**src/rtl/irq_pending_latch.sv**
```systemverilog
// rtl/irq_pending_latch.sv - edge-latched IRQ pending register with registered grant stage
// Optional overflow tracking: define IRQ_PENDING_OVF_EN.
module irq_pending_latch (
  input  logic       clk,
  input  logic       rst,
  input  logic [3:0] req,
  input  logic [3:0] mask,
  output logic [3:0] enc_din,
  input  logic [1:0] enc_dout,
  input  logic       enc_error,
  output logic       irq_valid,
  output logic [1:0] irq_id,
  input  logic       irq_ready,
  output logic [3:0] pending,
  output logic [3:0] ovf
);

  logic [3:0] req_q;
  logic [3:0] req_edge;
  logic [3:0] clear_vec;
  logic       accept;

  assign req_edge = req & ~req_q;
  assign accept   = irq_valid & irq_ready;
  assign enc_din  = pending & mask;

  always_comb begin
    clear_vec = 4'b0000;
    if (accept) clear_vec[irq_id] = 1'b1;
  end

  // A new edge wins over an accept-clear of the same source.
  always_ff @(posedge clk) begin
    if (rst) begin
      req_q   <= 4'b0000;
      pending <= 4'b0000;
    end else begin
      req_q   <= req;
      pending <= (pending & ~clear_vec) | req_edge;
    end
  end

  // The grant only reloads while idle, which yields one bubble after every accept.
  always_ff @(posedge clk) begin
    if (rst) begin
      irq_valid <= 1'b0;
      irq_id    <= 2'd0;
    end else if (!irq_valid) begin
      irq_valid <= ~enc_error;
      irq_id    <= enc_dout;
    end else if (irq_ready) begin
      irq_valid <= 1'b0;
    end
  end

`ifdef IRQ_PENDING_OVF_EN
  always_ff @(posedge clk) begin
    if (rst) begin
      ovf <= 4'b0000;
    end else begin
      ovf <= ovf | (req_edge & pending & ~clear_vec);
    end
  end
`else
  assign ovf = 4'b0000;
`endif

endmodule

```
**config.mk**
```make
export PLATFORM = ihp-sg13g2
export DESIGN_NAME = irq_pending_latch
export DESIGN_NICKNAME = d
export VERILOG_FILES = /design/src/rtl/irq_pending_latch.sv
export SDC_FILE = /design/constraint.sdc
export NUM_CORES = 1
export LEC_CHECK = 0
export BUFFER_PORTS_ARGS = -buffer_cell sg13g2_buf_4
export CAP_MARGIN = 20
export CORE_AREA = 18 18 81 84
export DETAILED_ROUTE_END_ITERATION = 8
export DIE_AREA = 0 0 99 102
export PLACE_DENSITY = 0.46
export SLEW_MARGIN = 15
export SYNTH_ARGS = -nofsm -noshare
export SYNTH_HDL_FRONTEND = slang
export SYNTH_SLANG_ARGS = --single-unit
```
**constraint.sdc**
```tcl
create_clock -name clk -period 2 [get_ports clk]
set_input_delay 0.2 -clock clk [delete_from_list [all_inputs] [get_ports clk]]
set_output_delay 0.2 -clock clk [all_outputs]
set_load 0.1 [all_outputs]
```
; After elaboration in Yosys (flattened, before gate mapping)
; Cells that the tools add are included.
[op_classes]
n_mux = 5
bitwise = 8
n_reduce_logical = 1
order_cmp = 2
[ops]
columns = operator, n
row1 = bitwise AND 4 bit, 3
row2 = inverter 4 bit, 2
row3 = 2-to-1 mux 4 bit, 1
row4 = OR 4 bit, 1
row5 = less-than comparator 2 x 3 -> 1 bit (second input constant), 1
row6 = 2-to-1 mux 1 bit, 3
row7 = demux 1 bit (select 2 bit), 1
row8 = greater-or-equal comparator 2 x 1 -> 1 bit (second input constant), 1
row9 = bitwise AND 1 bit, 1
row10 = logical AND 1 bit, 1
row11 = inverter 1 bit, 1
[word_totals]
ff_bits = 11

; Depth between registers and ports, before layout
; Gate-level depths: netlist (run 1).
[logic_depth]
depth_word = 8
ltp_mapped = 3
depth_no_buf = 3

; Least setup slack after synthesis (run 1)
; Ideal clock, no wire load.
[synth_path]
kind = register to output
startpoint = register pending[0]
endpoint = output port enc_din[0]
setup_slack_ps = 908
path_stages_with_launch = 2
arrival_time_ps = 892
cell_sequence = dfrbpq_1 -> and2_1
[synth_via]
elab_chain_len = 1
[synth_lines]
columns = element, line
row1 = start: declaration, 14  ; output logic [3:0] pending,
row2 = start signal: assignment, 39  ; pending <= (pending & ~clear_vec) | req_edge;
row3 = bitwise AND 4 bit, 25  ; assign enc_din = pending & mask;
row4 = end: declaration, 8  ; output logic [3:0] enc_din,
; Every way passes these cells.

; Worst setup path after layout (run 1)
[layout_path]
startpoint = register irq_valid
endpoint = output port irq_valid
[layout_lines]
columns = element, line
row1 = start: declaration, 11  ; output logic irq_valid,
row2 = start signal: assignment, 49  ; irq_valid <= ~enc_error;
; No word-level cell between the ends.

==> reports/metrics.csv, run 1 <==
stage,metric,value,unit
clock_network,CTS tree,built,
die,DIE AREA,0.0101,mm²
timing,max-fanout violation count,0,
die,tap cells,0,
clock_network,H-tree depth,1,
route,Total Wirelength,1900,µm
timing,Post-Route Setup TNS,0,ps
clock_network,Clock Latency Late Sink,170,ps
timing,Worst Skew,6.20,ps
synth,Synth Instances,50,
global_route,total track usage,0.0290,
route,DR vias,388,
clock_network,clk root buf,buf_2,
route,First-pass DRT Iterations,3,
global_route,number of global-route vias before repair,442,
synth,Synth area leaders,"dfrbpq_1 61%, a21oi_1 5.1%, nand2b_1 5.1%",
route,per-cell routed wire length,21.5,µm
power_and_ir_drop,total power,512,µW
route,Metal3 routed WL,691,µm
route,WL Metal2,1190,µm
setup_path,Crit path arrival time,730,ps
synth,"Distinct cells, synth",17,
global_route,pin count of the biggest net entering global routing,9,
setup_path,FF-to-FF Start,irq_valid$_SDFF_PP0_,
timing,part of the cycle the worst path needs,0.467,
synth,Yosys warnings,1,
setup_path,FF-to-FF setup slack,1250,ps
die,CORE AREA,0.00401,mm²
clock_network,number of CTS-inserted buffers,3,
die,Vert. Die Dim,102,µm
hold_path,worst min path class,in -> reg,
die,Initial Util,0.220,
global_route,first-pass GRT wire length,2980,µm
synth,number of synthesized register bits,11,
placement,port bufs,24,
setup_path,CP Max Fanout,8,
placement,DPL Wire Length,1580,µm
setup_path,Worst Setup EP,irq_valid,
die,I/O Pins,29,
route,Initial DRC Count,5,
clock_network,Longest Clk Path Bufs,2,
timing,fmax,1.07,GHz
route,post-route ant nets,0,
hold_path,beginning of the worst hold path,rst,
timing,max_slew headroom,0.940,
setup_path,Setup CP Type,reg -> out,
route,vias per cell,4.41,
job,Max-Cap Viols,0,
timing,Fin. Hold Viols,0,
global_route,initial antenna violation count,0,
timing,Worst-Margin Slew,150,ps
clock_network,"Hold-fix buffers, CTS",0,
status,status,finished clean,
synth,sequential area share after synthesis,0.610,
layout,share of layout cells above drive strength 1,0.318,
layout,# nets final,103,
clock_network,clk sinks,11,
timing,Worst Hold Margin,156,ps
synth,Synth Cell Area,884,µm²
timing,# setup viols final,0,
synth,Synth Area per Inst,17.7,µm²
clock_network,postcts setup bufs,0,
synth,Synth area leader,dfrbpq_1,
die,die width,99,µm
layout,Layout area overhead,51.3,%
setup_path,RR Endpoint,pending[3]$_SDFF_PP0_,
timing,RSZ-0062 raised after global routing,false,
setup_path,Worst Path Required,1800,ps
global_route,grt ovf,0,
timing,min cycle time layout,934,ps
setup_path,crit end category,output port,
route,# DRC,0,
setup_path,Worst Reg2Reg Path Length in Cells,4,
clock_network,"Clk pin slew, worst setup/hold paths",70,ps
placement,RePlAce Congestion,0.457,
route,Metal4 routed WL,9,µm
timing,Final Max Slew Viols,0,
setup_path,crit path from,irq_valid$_SDFF_PP0_,
die,Site Rows,17,
power_and_ir_drop,Leakage,0.172,µW
power_and_ir_drop,Worst IR Drop VDD,1.13,mV
layout,antenna fix cells,0,
setup_path,startpoint class of the critical path,flop,
clock_network,post_cts resized,0,
power_and_ir_drop,PD cells,383,mW/mm²
synth,Yosys top cell area share,0.610,
layout make-up:
| type | instances | area [µm²] |
|---|---|---|
| clock buffers | 3 | 27.2 |
| clock inverters | 1 | 5.44 |
| fillers | 282 | 2670 |
| inverters | 2 | 10.9 |
| multi-input cells | 30 | 283 |
| flip-flops and latches | 11 | 539 |
| tie cells | 15 | 109 |
| repair buffers | 26 | 363 |
per-stage QoR:
stage | instances | instance area, µm² | worst slack, ps | utilization
global route | 88 | 1340 | 1000 | 0.333
finish | 88 | 1340 | 1070 | 0.333
floorplan | 63 | 978 | 908 | -
CTS | 88 | 1340 | 1050 | 0.333
global placement | 84 | 1300 | 1270 | 0.325
detailed placement | 84 | 1300 | 1250 | 0.325
worst min path at each step:
stage                                  end  slack (ps)  cells after the start
floorplan           irq_id[1]$_SDFFE_PP0N_         250                      1
global placement     pending[0]$_SDFF_PP0_         300                      2
detailed placement   pending[2]$_SDFF_PP0_         300                      2
CTS                  pending[2]$_SDFF_PP0_         150                      2
global route         pending[2]$_SDFF_PP0_         130                      2
finish               pending[2]$_SDFF_PP0_         160                      2
cells in the mapped netlist (all sizes together):
master	number
o21ai	3
tielo	1
dfrbpq	11
nand2b	5
a21oi	5
buf	5
mux2	1
nor2b	4
and2	4
nor2	2
tiehi	1
nand2	2
nand3	1
nand3b	1
inv	2
a22oi	1
nand4	1
flip-flops by register name, indices dropped and copies added, names as in the netlist:
register   cells
irq_id         2
irq_valid      1
pending        4
req_q          4
logic make-up after synthesis:
logic type | count (synthesis) | synth area share
AOI/OAI and AO/OA | 9 | 0.0944
buffers and inverters | 7 | 0.0534
DFF | 11 | 0.610
muxes | 1 | 0.0226
other | 2 | 0.0164
and+or+nand+nor | 20 | 0.203
where the power goes:
part / switching, µW / total [µW] / internal [µW]
Combinational: 79.1 / 115 / 35.7
Clock: 49.9 / 81.6 / 31.6
Sequential: 5.95 / 315 / 309
Total: 135 / 512 / 377
worst max-delay path, stage by stage (launching register included):
cell      delay [ps]
dfrbpq_1         200
buf_1            150
buf_4            210
cells in the final DEF (no fill, tap or decap), types with 2 or more instances in the layout:
master    count
tielo         4
nand2_1       2
buf_4        24
nor2b_1       4
dfrbpq_1     11
nand2b_1      5
buf_1         2
and2_1        4
nor2_1        2
buf_2         3
inv_1         3
a21oi_1       5
tiehi        11
o21ai_1       3
metal layers:
layer   vias to the layer above  part of all wire  track usage
Metal3                        2              0.36       0.0375
Metal5                        -                 0            0
Metal1                      230                 -            -
Metal4                        0            0.0047            0
Metal2                      156              0.63       0.0832
No activity file was read; power rests on OpenSTA's default activity.
==> run 2, diff against run 1 <==
- PLACE_DENSITY: 0.46 -> 0.48
- clock period: 2 -> 0.8 ns (I/O delays scaled with it)
==> run 2 against run 1 <==
Sequential power rose to 2.5 times the previous value. First-iteration DRC count up 100%. Die area unchanged. Final area up 2.2%. Via count down 3.9%. Power up 150%.
==> reports/metrics.csv, run 2 (synthesized netlist as in run 1, its figures left out) <==
stage,metric,value,unit,change
die,CORE AREA,0.00401,mm²,unchanged
power_and_ir_drop,Internal Pwr Total,956,µW,+150%
layout,"most common cell after layout, fill and taps aside",buf_4,,
clock_network,clk sinks,11,,unchanged
route,post-route ant nets,0,,unchanged
timing,Setup WS post-layout,71.3,ps,-994 ps
route,vias per cell,4.24,,-3.9%
power_and_ir_drop,clock power share,0.147,,-0.013
power_and_ir_drop,Worst IR Drop VDD,4.44,mV,+290%
hold_path,worst min path class,in -> reg,,
clock_network,Longest Clk Path Bufs,2,,unchanged
clock_network,Clock Latency Late Sink,160,ps,about the same
clock_network,H-tree depth,1,,unchanged
layout,Layout area overhead,54.6,%,
global_route,pin count of the biggest net entering global routing,7,,-2
clock_network,clk root buf,buf_2,,
timing,part of the cycle the worst path needs,0.911,,
setup_path,Setup CP Type,reg -> out,,
route,First-pass DRT Iterations,3,,unchanged
timing,min cycle time layout,729,ps,
setup_path,CP Max Fanout,6,,-2
setup_path,startpoint class of the critical path,flop,,
power_and_ir_drop,Leakage,0.171,µW,-0.24%
die,Vert. Die Dim,102,µm,unchanged
global_route,first-pass GRT wire length,2790,µm,-6.5%
layout,antenna fix cells,0,,unchanged
timing,Worst-Margin Slew,117,ps,-32.9 ps
route,DR vias,373,,-3.9%
route,WL Metal2,1130,µm,-5.2%
timing,RSZ-0062 raised after global routing,false,,
power_and_ir_drop,Net Sw Power,322,µW,+140%
layout,multi-input logic area,290,µm²,+2.6%
setup_path,RR Endpoint,irq_valid$_SDFF_PP0_,,
timing,max-fanout violation count,0,,unchanged
setup_path,CP cell instances,"buf_1, buf_8",,
global_route,grt ovf,0,,unchanged
route,per-cell routed wire length,20.9,µm,-2.9%
job,Max-Cap Viols,0,,unchanged
setup_path,Crit path arrival time,650,ps,-80 ps
clock_network,number of CTS-inserted buffers,3,,unchanged
timing,max_slew headroom,0.953,,+0.0131
die,Site Rows,17,,unchanged
global_route,total track usage,0.0275,,-0.00146
setup_path,Worst Reg2Reg Path Length in Cells,3,,-1
global_route,number of global-route vias before repair,398,,-10%
clock_network,"Hold-fix buffers, CTS",0,,unchanged
timing,Final Max Slew Viols,0,,unchanged
setup_path,Crit-path slowest cell,dfrbpq_2,,
timing,Fin. Hold Viols,0,,unchanged
die,die width,99,µm,unchanged
timing,Post-Route Setup TNS,0,ps,unchanged
power_and_ir_drop,power share of the combinational group,0.228,,+0.004
route,Total Wirelength,1840,µm,-2.9%
layout,final std cells w/o fill,88,,unchanged
route,Initial DRC Count,10,,+5
power_and_ir_drop,Seq pwr share,0.626,,+0.010
setup_path,FF-to-FF Start,irq_valid$_SDFF_PP0_,,
route,Metal3 routed WL,707,µm,+2.3%
hold_path,Worst Hold Path Cells,2,,unchanged
layout,# nets final,103,,unchanged
power_and_ir_drop,Switching Fraction,0.252,,-0.0120
setup_path,largest stage delay on the critical path,220,ps,about the same
die,I/O Pins,29,,unchanged
die,Initial Util,0.220,,unchanged
global_route,initial antenna violation count,0,,unchanged
layout,"commonest non-fill, non-tap cells in the layout","23 x buf_4, 11 x tiehi, 7 x dfrbpq_2, 5 x nand2b_1, 5 x a21oi_1",,
status,status,finished clean,,
clock_network,CTS tree,built,,
layout,"Core Util, Final",0.341,,+0.00724
placement,RePlAce Congestion,0.491,,+7.6%
hold_path,Hold Path End,req_q[3]$_SDFF_PP0_,,
layout,share of layout cells above drive strength 1,0.443,,+0.125
die,DIE AREA,0.0101,mm²,unchanged
timing,Worst Skew,5.09,ps,-1.11 ps
clock_network,"Clk pin slew, worst setup/hold paths",60,ps,about the same
placement,dpl cells,84,,unchanged
setup_path,FF-to-FF setup slack,90,ps,-1160 ps
power_and_ir_drop,PD cells,935,mW/mm²,+140%
layout,sequential cell area,552,µm²,+2.4%
setup_path,Worst Path Required,720,ps,-1080 ps
setup_path,crit end category,output port,,
layout,Largest regs,"pending (4), req_q (4), irq_id (2)",,
route,# DRC,0,,unchanged
placement,Post-Place Worst Slack,133,ps,-1120 ps
placement,port bufs,24,,unchanged
timing,fmax,1.37,GHz,
hold_path,beginning of the worst hold path,rst,,
placement,DPL Wire Length,1610,µm,+2.4%
layout,fillers,283,,+0.35%
route,Metal4 routed WL,0,µm,-100%
timing,# setup viols final,0,,unchanged
die,tap cells,0,,unchanged
## run 2: how the worst max path moves through the flow
stage,startpoint,endpoint
floorplan,irq_valid$_SDFF_PP0_,pending[0]$_SDFF_PP0_
detailed placement,irq_valid$_SDFF_PP0_,irq_valid$_SDFF_PP0_
CTS,irq_valid$_SDFF_PP0_,irq_valid
finish,irq_valid$_SDFF_PP0_,irq_valid
global placement,irq_valid$_SDFF_PP0_,irq_valid$_SDFF_PP0_
global route,irq_valid$_SDFF_PP0_,irq_valid
## run 2: cell type report
cell class | instances | share of cell area
clock buffers | 3 | 0.0199
clock inverters | 1 | 0.00398
inverters | 2 | 0.00797
multi-input cells | 30 | 0.212
flip-flops and latches | 11 | 0.404
tie cells | 15 | 0.0797
repair buffers | 26 | 0.272
## run 2: worst max-delay path: cells and delay by family, from the launching register on
family	cells	cell delay, ps
buffers and inverters	2	260
DFF	1	220
## run 2: power by group through the flow
stage                     logic, µW  registers (µW)  clock network, µW
after floorplan                 119             893                  0
after global placement          287             812                  0
after detailed placement        289             813                  0
after CTS                       289             798                205
after global routing            305             799                231
final                           291             799                188
## run 2: layer usage
metal | track usage | part of all wire | vias to the layer above
Metal3 | 0.0360 | 0.38 | 0
Metal4 | 0 | 0 | 0
Metal2 | 0.0785 | 0.62 | 144
Metal1 | - | - | 229
Metal5 | 0 | 0 | -
## run 2: stage by stage
step	hold WS (ps)	total power [µW]	area (µm²)
4_1_cts	45.6	1290	1360
5_1_grt	34.6	1330	1370
2_1_floorplan	133	1010	998
6_report	55.3	1280	1370
3_5_place_dp	234	1100	1320
3_3_place_gp	233	1100	1320
## run 2: repair_timing
action	CTS	global route
resized for setup	0	1
setup endpoints to repair	0	1
endpoints found under the hold margin	0	0
setup buffers	0	0
